The PDK used here is IHP SG13G2 with a modified .lib file: the timing, capacitance and power values were changed, while the .lef, .gds and wire RC files are unchanged. All results below are for the modified .lib, and differ from what the original PDK gives.

`src/rtl/toggle_sequencer.sv`:
```
// Drives a T latch with a train of single-cycle toggle pulses separated by a
// programmable gap, checking the fed-back latch output after every pulse.
module toggle_sequencer #(
   parameter int CNT_W = 8,
   parameter int GAP_W = 4
) (
   input  logic             clk,
   input  logic             reset,
   input  logic             start,
   input  logic [CNT_W-1:0] count,
   input  logic [GAP_W-1:0] gap,
   input  logic             q_in,
   output logic             t,
   output logic             en,
   output logic             busy,
   output logic             done,
   output logic [CNT_W-1:0] remaining,
   output logic             mismatch
);

   typedef enum logic [1:0] {
      S_IDLE,
      S_PULSE,
      S_GAP,
      S_DONE
   } state_t;

   state_t           state_q, state_d;
   logic [CNT_W-1:0] rem_q, rem_d;
   logic [GAP_W-1:0] gload_q, gload_d;
   logic [GAP_W-1:0] gcnt_q, gcnt_d;
   logic             exp_q, exp_d;
   logic             mis_q, mis_d;
   logic             t_q, t_d;
   logic             busy_q, busy_d;
   logic             done_q, done_d;
   logic [GAP_W-1:0] gap_eff;

   // A zero gap would leave no cycle to sample q_in, so it acts as one.
   assign gap_eff = (gap == '0) ? GAP_W'(1) : gap;

   always_ff @(posedge clk or posedge reset) begin
      if (reset) begin
         state_q <= S_IDLE;
         rem_q   <= '0;
         gload_q <= '0;
         gcnt_q  <= '0;
         exp_q   <= 1'b0;
         mis_q   <= 1'b0;
         t_q     <= 1'b0;
         busy_q  <= 1'b0;
         done_q  <= 1'b0;
      end else begin
         state_q <= state_d;
         rem_q   <= rem_d;
         gload_q <= gload_d;
         gcnt_q  <= gcnt_d;
         exp_q   <= exp_d;
         mis_q   <= mis_d;
         t_q     <= t_d;
         busy_q  <= busy_d;
         done_q  <= done_d;
      end
   end

   always_comb begin
      state_d = state_q;
      rem_d   = rem_q;
      gload_d = gload_q;
      gcnt_d  = gcnt_q;
      exp_d   = exp_q;
      mis_d   = mis_q;
      unique case (state_q)
         S_IDLE: begin
            if (start) begin
               rem_d   = count;
               gload_d = gap_eff;
               exp_d   = q_in;
               mis_d   = 1'b0;
               state_d = (count == '0) ? S_DONE : S_PULSE;
            end
         end
         S_PULSE: begin
            rem_d   = rem_q - CNT_W'(1);
            exp_d   = ~exp_q;
            gcnt_d  = gload_q;
            state_d = S_GAP;
         end
         S_GAP: begin
            gcnt_d = gcnt_q - GAP_W'(1);
            if (gcnt_q == GAP_W'(1)) begin
               if (q_in != exp_q) begin
                  mis_d = 1'b1;
               end
               state_d = (rem_q == '0) ? S_DONE : S_PULSE;
            end
         end
         S_DONE: begin
            state_d = S_IDLE;
         end
         default: begin
            state_d = S_IDLE;
         end
      endcase
   end

   // Outputs are decoded from the next state so they leave the flops clean.
   always_comb begin
      t_d    = (state_d == S_PULSE);
      busy_d = (state_d != S_IDLE);
      done_d = (state_d == S_DONE);
   end

   assign t         = t_q;
   assign en        = t_q;
   assign busy      = busy_q;
   assign done      = done_q;
   assign remaining = rem_q;
   assign mismatch  = mis_q;

endmodule
```
`config.mk`:
```
export PLATFORM = ihp-sg13g2
export DESIGN_NAME = toggle_sequencer
export DESIGN_NICKNAME = d
export VERILOG_FILES = /design/src/rtl/toggle_sequencer.sv
export SDC_FILE = /design/constraint.sdc
export NUM_CORES = 1
export LEC_CHECK = 0
export ABC_AREA = 1
export BUFFER_PORTS_ARGS = -buffer_cell sg13g2_buf_2
export CAP_MARGIN = 10
export CORE_MARGIN = 25
export CORE_UTILIZATION = 25
export DETAILED_ROUTE_END_ITERATION = 10
export LIB_FILES = /design/modified/sg13g2_stdcell_typ_1p20V_25C.lib
export PLACE_DENSITY = 0.5
export SLEW_MARGIN = 40
export SYNTH_ARGS = -nofsm -noshare
export SYNTH_HDL_FRONTEND = slang
export SYNTH_SLANG_ARGS = --single-unit
```
`constraint.sdc`:
```
create_clock -name clk -period 2.4 [get_ports clk]
set_clock_uncertainty 0.2 [all_clocks]
set_input_delay 0.36 -clock clk [delete_from_list [all_inputs] [get_ports clk]]
set_output_delay 0.36 -clock clk [all_outputs]
set_load 0.01 [all_outputs]
```
`ihp-sg13g2_excerpts/config.mk`:
```
# Some lines of ihp-sg13g2/config.mk
# The design's config.mk overrides what is set with ?=.
export DONT_USE_CELLS += \
sg13g2_lgcp_1 \
sg13g2_sighold \
sg13g2_slgcp_1 \
sg13g2_dfrbp_2
export IO_PLACER_V ?= Metal2
export IO_PLACER_H ?= Metal3
export MIN_ROUTING_LAYER    ?= Metal2
export MAX_ROUTING_LAYER    ?= Metal5
```
`ihp-sg13g2_excerpts/tech.lef`:
```
# Some lines of ihp-sg13g2/lef/sg13g2_tech.lef
LAYER Metal2
  TYPE ROUTING ;
  DIRECTION VERTICAL ;
  PITCH 0.48 ;
  WIDTH 0.20 ;
END Metal2
LAYER Metal3
  TYPE ROUTING ;
  DIRECTION HORIZONTAL ;
  PITCH 0.42 ;
  WIDTH 0.20 ;
END Metal3
LAYER Metal4
  TYPE ROUTING ;
  DIRECTION VERTICAL ;
  PITCH 0.48 ;
  WIDTH 0.20 ;
END Metal4
LAYER Metal5
  TYPE ROUTING ;
  DIRECTION HORIZONTAL ;
  PITCH 0.42 ;
  WIDTH 0.20 ;
END Metal5
# Some lines of ihp-sg13g2/lef/sg13g2_stdcell.lef
SITE CoreSite
  CLASS CORE ;
  SIZE 0.48 BY 3.78 ;
END CoreSite
```
`ihp-sg13g2_excerpts/setRC.tcl`:
```
# Some lines of ihp-sg13g2/setRC.tcl
# kohm/um and pF/um, for estimates until the routed wires are extracted.
set_layer_rc -layer Metal2 -resistance 2.53519E-03 -capacitance 1.69121E-04
set_layer_rc -layer Metal3 -resistance 1.54329E-03 -capacitance 1.82832E-04
set_layer_rc -layer Metal4 -resistance 6.31424E-04 -capacitance 1.66454E-04
set_layer_rc -layer Metal5 -resistance 6.84051E-04 -capacitance 8.57431E-05
set_wire_rc -signal -resistance 2.07259E-03 -capacitance 1.73072E-04
set_wire_rc -clock -resistance 2.48603E-03 -capacitance 1.44812E-04
```
`ihp-sg13g2_excerpts/modified/cells.lib`:
```
/* modified .lib (not the original values) */
/* An excerpt, not the whole library; the values are the modified ones that the flow read. Cells:
   for some kinds of gate, the type with the most total area after synthesis of the first run. It
   also covers part of the worst setup path after layout of the first run. Delay tables are given
   for some arcs of that path, cut to the rows and columns near its slews and loads. Where several
   tables fit an arc's edges, the slowest sets its delay; tables that set no delay on this path are
   left out. The other tables are samples, cut to their first index points. Everything else is left
   out. */
/* /design/modified/sg13g2_stdcell_typ_1p20V_25C.lib (modified) */
library (sg13g2_stdcell_typ_1p20V_25C) {
  delay_model : table_lookup;
  capacitive_load_unit (1,pf);
  leakage_power_unit : "1pW";
  time_unit : "1ns";
  voltage_unit : "1V";
  nom_voltage : 1.2;
  power_lut_template (POWER_7x7ds1) {
    variable_1 : input_transition_time;
    variable_2 : total_output_net_capacitance;
  }
  lu_table_template (TIMING_DELAY_7x7ds1) {
    variable_1 : input_net_transition;
    variable_2 : total_output_net_capacitance;
  }
  power_lut_template (passive_POWER_7x1ds1) {
    variable_1 : input_transition_time;
  }
  cell (sg13g2_a21oi_1) {
    area : 9.072;
    cell_leakage_power : 68.6862;
    pin (Y) {
      direction : "output";
      function : "!((A1*A2)+B1)";
      max_capacitance : 0.3;
      timing () {
        related_pin : "B1";
        timing_sense : negative_unate;
        timing_type : combinational;
        when : "(A1 * !A2)";
        cell_fall (TIMING_DELAY_7x7ds1) {
          index_1 ("0.0186, 0.0966, 0.174");
          index_2 ("0.001, 0.0234, 0.039");
          values ( \
            "0.013134, 0.0438683, 0.0643572", \
            "0.0259886, 0.0711086, 0.0933864", \
            "0.032829, 0.0914612, 0.117579" \
          );
        }
      }
      internal_power () {
        related_pin : "B1";
        rise_power (POWER_7x7ds1) {
          index_1 ("0.0186, 0.0966, 0.174");
          index_2 ("0.001, 0.0234");
          values ( \
            "0.0030426, 0.00364966", \
            "0.00296195, 0.00331201", \
            "0.00317088, 0.00320815" \
          );
        }
      }
    }
    pin (A1) {
      direction : "input";
      capacitance : 0.00250155;
    }
    pin (A2) {
      direction : "input";
      capacitance : 0.00253108;
    }
    pin (B1) {
      direction : "input";
      capacitance : 0.00238898;
    }
  }
  cell (sg13g2_and3_1) {
    area : 12.7008;
    cell_leakage_power : 65.9979;
    pin (X) {
      direction : "output";
      function : "(A*B*C)";
      max_capacitance : 0.3;
      timing () {
        related_pin : "A";
        timing_sense : positive_unate;
        timing_type : combinational;
        cell_rise (TIMING_DELAY_7x7ds1) {
          index_1 ("0.0186, 0.0966");
          index_2 ("0.001, 0.0234, 0.039");
          values ( \
            "0.0728193, 0.134061, 0.169672", \
            "0.098577, 0.160233, 0.196076" \
          );
        }
      }
    }
    pin (A) {
      direction : "input";
      capacitance : 0.00235822;
    }
    pin (B) {
      direction : "input";
      capacitance : 0.0023384;
    }
    pin (C) {
      direction : "input";
      capacitance : 0.00234591;
    }
  }
  cell (sg13g2_buf_1) {
    area : 7.2576;
    cell_leakage_power : 46.3331;
    pin (X) {
      direction : "output";
      function : "A";
      max_capacitance : 0.3;
      timing () {
        related_pin : "A";
        timing_sense : positive_unate;
        timing_type : combinational;
        cell_rise (TIMING_DELAY_7x7ds1) {
          index_1 ("0.0186, 0.0966, 0.174");
          index_2 ("0.0234, 0.039, 0.0648");
          values ( \
            "0.113009, 0.155713, 0.226203", \
            "0.146243, 0.189017, 0.259396", \
            "0.167363, 0.210056, 0.280553" \
          );
        }
      }
    }
    pin (A) {
      direction : "input";
      capacitance : 0.00192388;
    }
  }
  cell (sg13g2_dfrbpq_1) {
    area : 48.9888;
    cell_leakage_power : 428.833;
    pin (Q) {
      direction : "output";
      function : "IQ";
      max_capacitance : 0.3;
      timing () {
        related_pin : "CLK";
        timing_sense : non_unate;
        timing_type : rising_edge;
        cell_rise (TIMING_DELAY_7x7ds1) {
          index_1 ("0.0186, 0.0966, 0.174");
          index_2 ("0.001, 0.0234");
          values ( \
            "0.0953503, 0.135149", \
            "0.118269, 0.158418", \
            "0.133927, 0.174003" \
          );
        }
      }
    }
    pin (CLK) {
      direction : "input";
      capacitance : 0.00218805;
      internal_power () {
        rise_power (passive_POWER_7x1ds1) {
          index_1 ("0.0186, 0.0966");
          values ( \
            "0.0108259, 0.0104473" \
          );
        }
      }
    }
    pin (D) {
      direction : "input";
      capacitance : 0.0011215;
    }
    pin (RESET_B) {
      direction : "input";
      capacitance : 0.00401846;
    }
    ff (IQ,IQN) {
      clear : "RESET_B'";
      clocked_on : "CLK";
      next_state : "D";
    }
  }
  cell (sg13g2_inv_1) {
    area : 5.4432;
    cell_leakage_power : 30.8716;
    pin (Y) {
      direction : "output";
      function : "!(A)";
      max_capacitance : 0.3;
      timing () {
        related_pin : "A";
        timing_sense : negative_unate;
        timing_type : combinational;
        cell_rise (TIMING_DELAY_7x7ds1) {
          index_1 ("0.0186, 0.0966, 0.174");
          index_2 ("0.001, 0.0234, 0.039");
          values ( \
            "0.0129558, 0.053485, 0.0807263", \
            "0.025095, 0.0802488, 0.108575", \
            "0.0311594, 0.101449, 0.133079" \
          );
        }
      }
      internal_power () {
        related_pin : "A";
        rise_power (POWER_7x7ds1) {
          index_1 ("0.0186, 0.0966");
          index_2 ("0.001, 0.0234, 0.039");
          values ( \
            "0.00253568, 0.00326073, 0.00325076", \
            "0.00253493, 0.00285712, 0.00298514" \
          );
        }
      }
    }
    pin (A) {
      direction : "input";
      capacitance : 0.00255203;
    }
  }
  cell (sg13g2_mux2_1) {
    area : 18.144;
    cell_leakage_power : 221.705;
    pin (X) {
      direction : "output";
      function : "(!S*A0)+(S*A1)";
      max_capacitance : 0.3;
      timing () {
        related_pin : "A0";
        timing_sense : positive_unate;
        timing_type : combinational;
        cell_rise (TIMING_DELAY_7x7ds1) {
          index_1 ("0.0186, 0.0966");
          index_2 ("0.001, 0.0234");
          values ( \
            "0.0536561, 0.101618", \
            "0.0777754, 0.125964" \
          );
        }
      }
    }
    pin (A0) {
      direction : "input";
      capacitance : 0.00222444;
    }
    pin (A1) {
      direction : "input";
      capacitance : 0.00230769;
    }
    pin (S) {
      direction : "input";
      capacitance : 0.00404025;
    }
  }
  cell (sg13g2_nand2_1) {
    area : 7.2576;
    cell_leakage_power : 51.1847;
    pin (Y) {
      direction : "output";
      function : "!(A*B)";
      max_capacitance : 0.3;
      timing () {
        related_pin : "B";
        timing_sense : negative_unate;
        timing_type : combinational;
        cell_fall (TIMING_DELAY_7x7ds1) {
          index_1 ("0.0186, 0.0966");
          index_2 ("0.001, 0.0234");
          values ( \
            "0.0312042, 0.114076", \
            "0.053128, 0.146903" \
          );
        }
      }
    }
    pin (A) {
      direction : "input";
      capacitance : 0.00213559;
    }
    pin (B) {
      direction : "input";
      capacitance : 0.00220381;
    }
  }
  cell (sg13g2_nor2_2) {
    area : 10.8864;
    cell_leakage_power : 114.444;
    pin (Y) {
      direction : "output";
      function : "!(A+B)";
      max_capacitance : 0.3;
      timing () {
        related_pin : "B";
        timing_sense : negative_unate;
        timing_type : combinational;
        cell_rise (TIMING_DELAY_7x7ds1) {
          index_1 ("0.0966, 0.174, 0.3294");
          index_2 ("0.001, 0.0234, 0.039");
          values ( \
            "0.0412679, 0.106594, 0.14394", \
            "0.0497168, 0.12929, 0.16994", \
            "0.0614339, 0.163998, 0.21335" \
          );
        }
      }
    }
    pin (A) {
      direction : "input";
      capacitance : 0.00383019;
    }
    pin (B) {
      direction : "input";
      capacitance : 0.00369885;
    }
  }
  cell (sg13g2_o21ai_1) {
    area : 9.072;
    cell_leakage_power : 64.5864;
    pin (Y) {
      direction : "output";
      function : "!((A1+A2)*B1)";
      max_capacitance : 0.3;
      timing () {
        related_pin : "A1";
        timing_sense : negative_unate;
        timing_type : combinational;
        cell_rise (TIMING_DELAY_7x7ds1) {
          index_1 ("0.0186, 0.0966");
          index_2 ("0.001, 0.0234");
          values ( \
            "0.0601573, 0.201264", \
            "0.0858135, 0.230429" \
          );
        }
      }
    }
    pin (A1) {
      direction : "input";
      capacitance : 0.00316926;
    }
    pin (A2) {
      direction : "input";
      capacitance : 0.00314016;
    }
    pin (B1) {
      direction : "input";
      capacitance : 0.00301705;
    }
  }
  cell (sg13g2_xnor2_1) {
    area : 14.5152;
    cell_leakage_power : 122.703;
    pin (Y) {
      direction : "output";
      function : "!(A^B)";
      max_capacitance : 0.3;
      timing () {
        related_pin : "A";
        timing_sense : non_unate;
        timing_type : combinational;
        cell_rise (TIMING_DELAY_7x7ds1) {
          index_1 ("0.0186, 0.0966");
          index_2 ("0.001, 0.0234");
          values ( \
            "0.0326377, 0.111849", \
            "0.0491627, 0.13115" \
          );
        }
      }
    }
    pin (A) {
      direction : "input";
      capacitance : 0.00539692;
    }
    pin (B) {
      direction : "input";
      capacitance : 0.00488478;
    }
  }
}
```
# results with the modified .lib
# The excerpt's cells in the synthesized netlist of the first run
# synth_cell_usage
cell,count,area_um2
dfrbpq_1,23,1126.7
inv_1,31,168.7
a21oi_1,15,136.1
nand2_1,10,72.6
xnor2_1,5,72.6
o21ai_1,7,63.5
nor2_2,5,54.4
mux2_1,2,36.3
buf_1,2,14.5
and3_1,1,12.7
types not in the excerpt (15),36,380.9
all cells,137,2139.0

# Worst setup path after layout of the first run, arc by arc
# With extracted wires. A load is pins plus wire; the timer also models wire resistance, so a delay can differ from the table's value at that load.
# layout_launch
kind,input -> register
port_arrival_ns,0.3600
# layout_path_arcs
cell,pins,edges,wire_delay_in_ns,input_transition_ns,output_load_pF,cell_delay_ns
buf_2,A->X,rise->rise,0.0001,0.0002,0.0028,0.0489
nand2_1,B->Y,rise->fall,0.0000,0.0170,0.0180,0.0934
nor2_2,B->Y,fall->rise,0.0002,0.0988,0.0220,0.1030
buf_1,A->X,rise->rise,0.0001,0.0921,0.0263,0.1521
a21oi_1,B1->Y,rise->fall,0.0002,0.1113,0.0149,0.0568
nor3_1,A->Y,fall->rise,0.0002,0.0815,0.0031,0.0927
# layout_path_end
arrival_time_ns,0.9078
required_time_ns,2.3013
slack_ns,1.3936

# results with the modified .lib
==> metrics, run 1 <==
Yosys top cell area share=0.5268; RSZ-0062 raised after global routing=false; worst vdd ir=3.650 mV; delay-heaviest family, CP=simple AND/OR/NAND/NOR gates; DRC violations left=0; final setup fails=0; clk buf depth=2; DRT iter0 DRCs=25; Leakage=324.9 nW; final hold vios=0; Worst Tran Pin Value=0.2378 ns; die width=142.5 µm; ANT cells=0; max-fanout violation count=0; Fmax achieved=993.6 MHz; Starting Density=0.2572; final core utilization=0.3165; Metal2 Usage GRT=0.06760; IO Pins=29; Post-synth top flop=dfrbpq_1; Max FO, Critical Path=7; number of global-route vias before repair=1136; Final HPWL DP=3.427 mm; clock root buffer=buf_4; Slew headroom=0.9051; share of cells above drive strength 1=0.2350; crit path time final=1.006 ns; clk slew on worst S/H paths=0.04 ns; mean post-synth cell area=15.61 µm²; arrival time at the worst endpoint=0.91 ns; final hold slack=0.003543 ns; cell row count=24; CP Capture Type=register; total core area=8317 µm²; Metal3 GRT Util=0.05430; DRT Wirelength=4.329 mm; All-Layer GR Usage=0.03016; fin nets=200; Pwr Density=620.4 nW/µm²; critical path cell sequence=buf_2 > nand2_1 > nor2_2 > buf_1 > a21oi_1 > nor3_1; Metal4 GRT Util=0; die area=20310 µm²; yosys warns=1; DIE HEIGHT=142.5 µm; GP Congestion=0.5141; slowest cell delay on critical path=0.15 ns; Max Slew Vio Count=0; post-synth net total=153; synthesis-stage register bit count=23; vias per std cell=5.639; Routed Antenna Nets=0; Final period util=0.4194; crit path buf inv count=2; Place WS=1.208 ns; first-pass GRT wire length=6.652 mm; status=finished clean; CP Class=input port to register; crit path launch type=input port; CP required=2.30 ns; number of CTS-inserted buffers=5; GR peak layer=Metal2; initial antenna violation count=0; CTS H-tree depth=2; CTS tree=built; Setup WS post-layout=1.394 ns; cells after synthesis=137; largest cells by area after synthesis=dfrbpq_1, inv_1, a21oi_1, a221oi_1, nand2_1; cell area after synthesis=2139 µm²; Routed wire per std cell=23.66 µm; Worst-Skew Late Latency=0.18 ns; Buffers on Ports=28; Slowest cell on crit path=buf_1; total number of vias=1032; top-count cell post-synth=inv_1; top cell type by total area after synthesis=dfrbpq_1; post_cts resized=0; CTS Sinks=23; largest net degree at the start of global routing=9; post-synthesis sequential area ratio=0.5268; Congestion Overflow GR=0; Tap Cells=0; area grow syn2layout=23.07%; DR pass1 iterations=2; Hold Crit Class=register to register; post-synth cell types=25; Post-synth top cells=inv_1, dfrbpq_1, a21oi_1; max-cap violations=0; setup TNS=0 ns
power by group:
group	internal, mW	total, mW	switching, mW
sequential	0.760	0.828	0.0680
combinational	0.359	0.631	0.271
clock	0.0981	0.174	0.0757
metal layers:
| metal | vias up | routed length (µm) |
|---|---|---|
| Metal1 | 563 | - |
| Metal2 | 469 | 2214 |
| Metal3 | 0 | 2114 |
| Metal4 | 0 | 0 |
| Metal5 | - | 0 |
area by class of cell:
| cell class | instances | area (µm²) |
|---|---|---|
| Sequential cell | 23 | 1127 |
| Timing Repair Buffer | 43 | 435.5 |
| Clock buffer | 6 | 81.65 |
| Fill cell | 575 | 5685 |
| Multi-Input combinational cell | 79 | 812.9 |
| Inverter | 32 | 176.0 |
worst paths after layout:
| check | startpoint | to | slack [ns] | cells after the start |
|---|---|---|---|---|
| worst max-delay path | start | en | 1.39 | 6 |
| worst min-delay path | remaining[3] | remaining[3] | 0.004 | 2 |
| worst max register to register | state_q[1] | en | 1.48 | 6 |
| worst min register to register | remaining[3] | remaining[3] | 0.004 | 2 |
| max in group asynchronous | reset | gcnt_q[3] | 1.63 | 3 |
| min in group asynchronous | reset | gload_q[3] | 0.14 | 2 |
cell usage in the layout, fill, tap and decap left out, types with 3 or more instances in the layout:
master	instances
a21oi_1	15
a221oi_1	5
a22oi_1	4
buf_1	7
buf_2	29
buf_4	5
dfrbpq_1	23
dlygate4sd3_1	8
inv_1	31
nand2_1	10
nand3_1	4
nor2_1	7
nor2_2	5
nor4_1	3
o21ai_1	7
xnor2_1	5
worst min-delay path: cells and delay by family (launching register included):
family | cells | cell delay (ns)
AO/OA/AOI/OAI | 1 | 0.04
buffers and inverters | 1 | 0.02
flip-flops | 1 | 0.12
stage by stage:
step / total power, mW / area, µm² / cells
6_report: 1.633 / 2633 / 183
5_1_grt: 1.748 / 2633 / 183
4_1_cts: 1.652 / 2633 / 183
3_5_place_dp: 1.394 / 2420 / 169
3_3_place_gp: 1.395 / 2420 / 169
2_1_floorplan: 1.206 / 2139 / 137
cells by family (layout without fill, tap and decap cells):
family	after synthesis	after routing	share of synthesized area
AND/OR/NAND/NOR	37	37	0.1552
buffers and inverters	35	81	0.09331
AO/OA/AOI/OAI	34	34	0.1670
flip-flops	23	23	0.5268
XOR/XNOR	6	6	0.04072
multiplexers	2	2	0.01696
timing repair:
| item | CTS | global route |
|---|---|---|
| hold buffers | 8 | 0 |
| hold endpoints to repair | 7 | 0 |
| setup buffers | 0 | 0 |
sequential cells by signal, summed over array words and instances (netlist names):
signal / cells
gcnt_q: 4
remaining: 8
busy: 1
done: 1
gload_q: 4
en: 1
state_q: 2
mismatch: 1
exp_q: 1
Power figures use the tool's default switching activity.
==> run 2: changes to the inputs <==
PLACE_DENSITY = 0.51   (was 0.5)
clock period = 0.83 ns   (was 2.4 ns; I/O delays follow)
# results with the modified .lib
==> run 2 against run 1 <==
The flow now finishes with violations (hold timing); final area increased by 13%; sequential power increased to 2.8 times the previous value; power increased to 3.0 times the previous value; clock power increased to 2.9 times the previous value; register-to-register slack got worse by 1.5 ns; critical path depth decreased by 4; combinational power increased to 3.2 times the previous value; first-iteration DRC count increased by 8.0%; sequential share of layout area decreased by 5.0 points; routed wire length increased by 5.2%; final cell count increased by 16%; count of clock-buffer cells in the layout unchanged.
==> metrics, run 2 (synthesis results as in run 1) <==
area grow syn2layout=39.53% (was 23.07%); worst flop-to-flop path endpoint=done (was en); GP Congestion=0.4961 (was 0.5141); Routed wire per std cell=21.49 µm (was 23.66 µm); DR pass1 iterations=3 (was 2); Worst Tran Pin Value=0.1449 ns (was 0.2378 ns); clk buf depth=2 (unchanged); worst vdd ir=17.98 mV (was 3.650 mV); Min-Delay Path Depth=2 (unchanged); first-pass GRT wire length=7.293 mm (was 6.652 mm); CP required=0.51 ns (was 2.30 ns); number of global-route vias before repair=1234 (was 1136); initial antenna violation count=0 (unchanged); Congestion Overflow GR=0 (unchanged); Inst Count DP=187 (was 169); CTS H-tree depth=2 (unchanged); CTS Sinks=23 (unchanged); Finished Layout Cells=212 (was 183); die width=142.5 µm (unchanged); DRC violations left=0 (unchanged); clock root buffer=buf_4 (unchanged); Starting Density=0.2572 (unchanged); DIE HEIGHT=142.5 µm (unchanged); Fmax achieved=1231 MHz; share of cells above drive strength 1=0.2642 (was 0.2350); violations in the final reports=hold timing; CP Class=register to output port (was input port to register); Leakage=304.2 nW (was 324.9 nW); most frequent cells in the layout=buf_2, inv_1, dfrbpq_1 (was inv_1, buf_2, dfrbpq_1); total core area=8317 µm² (unchanged); FF-to-FF Start=remaining[0] (was state_q[1]); crit path launch type=register (was input port); max-fanout violation count=0 (unchanged); RSZ-0062 raised after global routing=true (was false); Buffers on Ports=28 (unchanged); total number of vias=1116 (was 1032); Hold Crit Endpoint=gcnt_q[3] (was remaining[3]); fin nets=229 (was 200); Routed Antenna Nets=0 (unchanged); die area=20310 µm² (unchanged); Hold Crit Class=register to register (unchanged); Largest register FFs=8 (unchanged); cell row count=24 (unchanged); Max FO, Critical Path=4 (was 7); R2R setup slack=0.03 ns (was 1.48 ns); Slew headroom=0.9422 (was 0.9051); clk slew on worst S/H paths=0.04 ns (about the same); final core utilization=0.3589 (was 0.3165); Pwr Density=1637 nW/µm² (was 620.4 nW/µm²); CP Capture Type=output port (was register); dpl cell area=2562 µm² (was 2420 µm²); DRT Wirelength=4.556 mm (was 4.329 mm); crit path time final=0.8120 ns; min-delay src=gload_q[3] (was remaining[3]); All-Layer GR Usage=0.03304 (was 0.03016); Final Cell Area=2985 µm² (was 2633 µm²); Worst-Skew Late Latency=0.18 ns (about the same); max-cap violations=0 (unchanged); largest net degree at the start of global routing=9 (unchanged); vias per std cell=5.264 (was 5.639); number of CTS-inserted buffers=5 (unchanged); ANT cells=0 (unchanged); Tap Cells=0 (unchanged); CTS tree=built (unchanged); final hold slack=-0.01451 ns (was 0.003543 ns); Final period util=0.9784; commonest non-fill, non-tap cell in the layout=buf_2 (was inv_1); IO Pins=29 (unchanged); final hold vios=5 (was 0); final setup fails=0 (unchanged); DRT iter0 DRCs=27 (was 25); R2R depth=7 (was 6); arrival time at the worst endpoint=0.49 ns (was 0.91 ns); Max Slew Vio Count=0 (unchanged); Final HPWL DP=3.526 mm (was 3.427 mm); status=finished with violations (was finished clean)
run 2: repair_timing:
| action | in CTS | in global routing |
|---|---|---|
| gates resized for setup | 0 | 10 |
| hold endpoints to repair | 21 | 1 |
| hold buffers | 20 | 1 |
| setup endpoints to repair | 0 | 15 |
| setup buffers | 0 | 1 |
run 2: per-stage QoR:
step	setup WS, ns	setup TNS, ns	hold WS (ns)	total power [mW]
finish	0.01796	0	-0.01451	4.886
global route	-0.04086	-0.2433	0.007898	5.274
CTS	0.01093	0	-0.02107	4.914
detailed placement	-0.001857	-0.002024	-0.03228	4.212
global placement	-0.008749	-0.02996	-0.03696	4.208
floorplan	0.02610	0	-0.04316	3.486
run 2: final cells by class:
cell class	instances	area (µm²)
multi-input cells	79	832.8
clock buffers	6	81.65
flip-flops and latches	23	1127
repair buffers	72	765.7
inverters	32	177.8
fillers	568	5333
run 2: worst max-delay path by stage:
stage | cells after the start | slack [ns] | end | startpoint
6_report | 2 | 0.02 | remaining[0] | remaining[0]
5_1_grt | 7 | -0.04 | done | remaining[0]
4_1_cts | 2 | 0.01 | remaining[0] | remaining[0]
3_5_place_dp | 8 | -0.002 | remaining[6] | start
3_3_place_gp | 8 | -0.009 | done | start
2_1_floorplan | 7 | 0.03 | done | remaining[0]
run 2: routing by layer:
metal   share of wire  routed length [µm]  GRT usage  up-vias
Metal1              -                   -          -      620
Metal2           0.52                2356    0.07599      492
Metal3           0.48                2191    0.05801        4
Metal4         0.0020                   9          0        0
Metal5              0                   0          0        -
run 2: critical path, stage by stage, from the launching register on:
cell and delay [ns]:
dfrbpq_1 0.11, buf_1 0.09, buf_2 0.10
run 2: power by group:
group | switching, mW | internal (mW)
clock | 0.215 | 0.283
combinational | 0.886 | 1.15
sequential | 0.153 | 2.20
total | 1.25 | 3.63
==> run 3: changes to the inputs <==
CORE_ASPECT_RATIO = 2   (was unset)
SKIP_LAST_GASP = 1   (was unset)
SLEW_MARGIN = 20   (was 40)
# results with the modified .lib
==> run 3 against run 2 <==
The run still ends with hold timing unresolved; final area up 0.79%; worst hold slack better by 0.0018 ns; final cell count up 0.47%; via count up 0.63%; fmax up 0.37%; critical path type is now register to register; highest routed layer unchanged.
==> metrics, run 3 (synthesis results as in run 1) <==
GP Congestion=0.4622 (was 0.4961); R2R setup slack=0.02 ns (was 0.03 ns); All-Layer GR Usage=0.03273 (was 0.03304); Seq pwr share=0.476 (was 0.481); slowest cell delay on critical path=0.36 ns (was 0.11 ns); Largest register FFs=8 (unchanged); CTS tree=built (unchanged); Final period util=0.9748 (was 0.9784); DRC violations left=0 (unchanged); total number of vias=1123 (was 1116); most frequent cells in the layout=buf_2, inv_1, dfrbpq_1 (unchanged); Finished Layout Cells=213 (was 212); CP Class=register to register (was register to output port); share of cells above drive strength 1=0.2676 (was 0.2642); commonest non-fill, non-tap cell in the layout=buf_2 (unchanged); CP Capture Type=register (was output port); multi-input logic area=838.3 µm² (was 832.8 µm²); die area=20870 µm² (was 20310 µm²); switching share of power=0.2541 (was 0.2567); first-pass GRT wire length=7.524 mm (was 7.293 mm); final hold vios=4 (was 5); R2R depth=2 (was 7); DRT iter0 DRCs=53 (was 27); cell row count=34 (was 24); delay-heaviest family, CP=buffers and inverters (unchanged); ANT cells=0 (unchanged); Routed wire per std cell=21.59 µm (was 21.49 µm); Internal=3.692 mW (was 3.631 mW); Routed Antenna Nets=0 (unchanged); Hold Crit Class=register to register (unchanged); area grow syn2layout=40.63% (was 39.53%); fill count=568 (unchanged); setup TNS=0 ns (unchanged); DR pass1 iterations=6 (was 3); final hold slack=-0.01269 ns (was -0.01451 ns); final setup fails=0 (unchanged); initial antenna violation count=0 (unchanged); worst vdd ir=8.505 mV (was 17.98 mV); violations in the final reports=hold timing (unchanged); CTS Sinks=23 (unchanged); Inst Count DP=189 (was 187); DRT Wirelength=4.599 mm (was 4.556 mm); vias per std cell=5.272 (was 5.264); Pwr Density=1645 nW/µm² (was 1637 nW/µm²); Max Slew Vio Count=0 (unchanged); Min-Delay Path Depth=2 (unchanged); Final HPWL DP=3.655 mm (was 3.526 mm); number of CTS-inserted buffers=5 (unchanged); max-cap violations=0 (unchanged); IO Pins=29 (unchanged); Worst-Skew Late Latency=0.18 ns (about the same); max-fanout violation count=0 (unchanged); Setup WS post-layout=0.02093 ns (was 0.01796 ns); clk slew on worst S/H paths=0.04 ns (about the same); Leakage=302.2 nW (was 304.2 nW); Slowest cell on crit path=dlygate4sd3_1 (was dfrbpq_1); Congestion Overflow GR=0 (unchanged); Tap Cells=0 (unchanged); CTS H-tree depth=2 (unchanged); fin nets=230 (was 229); die width=115.4 µm (was 142.5 µm); crit path buf inv count=1 (was 2); Worst path depth=2 (unchanged); CP required=0.74 ns (was 0.51 ns); clk buf depth=2 (unchanged); crit path launch type=register (unchanged); DIE HEIGHT=180.8 µm (was 142.5 µm); number of global-route vias before repair=1177 (was 1234); Sequential Area=1127 µm² (unchanged); Logic pwr share=0.425 (was 0.417); Max FO, Critical Path=2 (was 4); largest net degree at the start of global routing=9 (unchanged); Slew headroom=0.9441 (was 0.9422); Buffers on Ports=28 (unchanged); Clk pwr share=0.100 (was 0.102); Starting Density=0.2569 (was 0.2572); clock root buffer=buf_4 (unchanged); Post-CTS Setup Bufs=0 (unchanged); Worst Tran Pin Value=0.1403 ns (was 0.1449 ns); status=finished with violations (unchanged); RSZ-0062 raised after global routing=true (unchanged); crit path time final=0.8091 ns (was 0.8120 ns); arrival time at the worst endpoint=0.72 ns (was 0.49 ns); total power=4.949 mW (was 4.886 mW); final core utilization=0.3612 (was 0.3589); Switch Pwr=1.258 mW (was 1.254 mW); Place WS=-0.01181 ns (was -0.001857 ns); total core area=8328 µm² (was 8317 µm²); Fmax achieved=1236 MHz (was 1231 MHz); critical path cell sequence=dlygate4sd3_1 > mux2_1 (was buf_1 > buf_2)
-- run 3: cell count changes in the layout (fill, tap and decap cells not counted), moves of 2 or more --
cell | previous run | this run
buf_2 | 33 | 38
buf_1 | 19 | 16
buf_4 | 8 | 5
nand2_1 | 8 | 10
nand2_2 | 2 | 0
-- run 3: final cells by class --
type	count	area share
Sequential cell	23	0.3745
Timing Repair Buffer	73	0.2612
Inverter	32	0.05850
Clock buffer	6	0.02714
Multi-Input combinational cell	79	0.2786
-- run 3: what timing repair did --
item | in CTS | in global routing
hold buffers | 19 | 0
gates resized for setup | 0 | 9
endpoints found under the hold margin | 20 | 0
setup endpoints to repair | 0 | 13
-- run 3: routing by layer --
layer   part of all wire  wire length (µm)  vias to the layer above  global-route usage
Metal4             0.016                73                        0                   0
Metal2              0.62              2848                      481             0.09700
Metal1                 -                 -                      626                   -
Metal3              0.36              1678                       16             0.04089
Metal5                 0                 0                        -                   0
-- run 3: power by group through the flow --
stage / logic, mW / clock network, mW / registers [mW]
after global placement: 1.85 / 0 / 2.37
after CTS: 2.06 / 0.521 / 2.35
after global routing: 2.39 / 0.552 / 2.40
final: 2.10 / 0.493 / 2.35
after floorplan: 1.06 / 0 / 2.43
after detailed placement: 1.86 / 0 / 2.38
-- run 3: worst paths after layout --
path                            startpoint          to
worst min-delay path            gload_q[3]  gload_q[3]
worst max-delay path            gload_q[1]  gload_q[1]
worst max register to register  gload_q[1]  gload_q[1]
max in group asynchronous            reset   gcnt_q[3]
worst min register to register  gload_q[3]  gload_q[3]
min in group asynchronous            reset       exp_q
-- run 3: tightest hold or removal path, cell delays in order (launching register included) --
cell,delay (ns)
dfrbpq_1,0.11
nor2_1,0.05
a21oi_1,0.02
-- run 3: metrics by stage --
step	cell area [µm²]	hold slack, ns
2_1_floorplan	2139	-0.04316
6_report	3008	-0.01269
5_1_grt	3008	0.003246
3_5_place_dp	2578	-0.03590
3_3_place_gp	2578	-0.03575
4_1_cts	2970	-0.01636
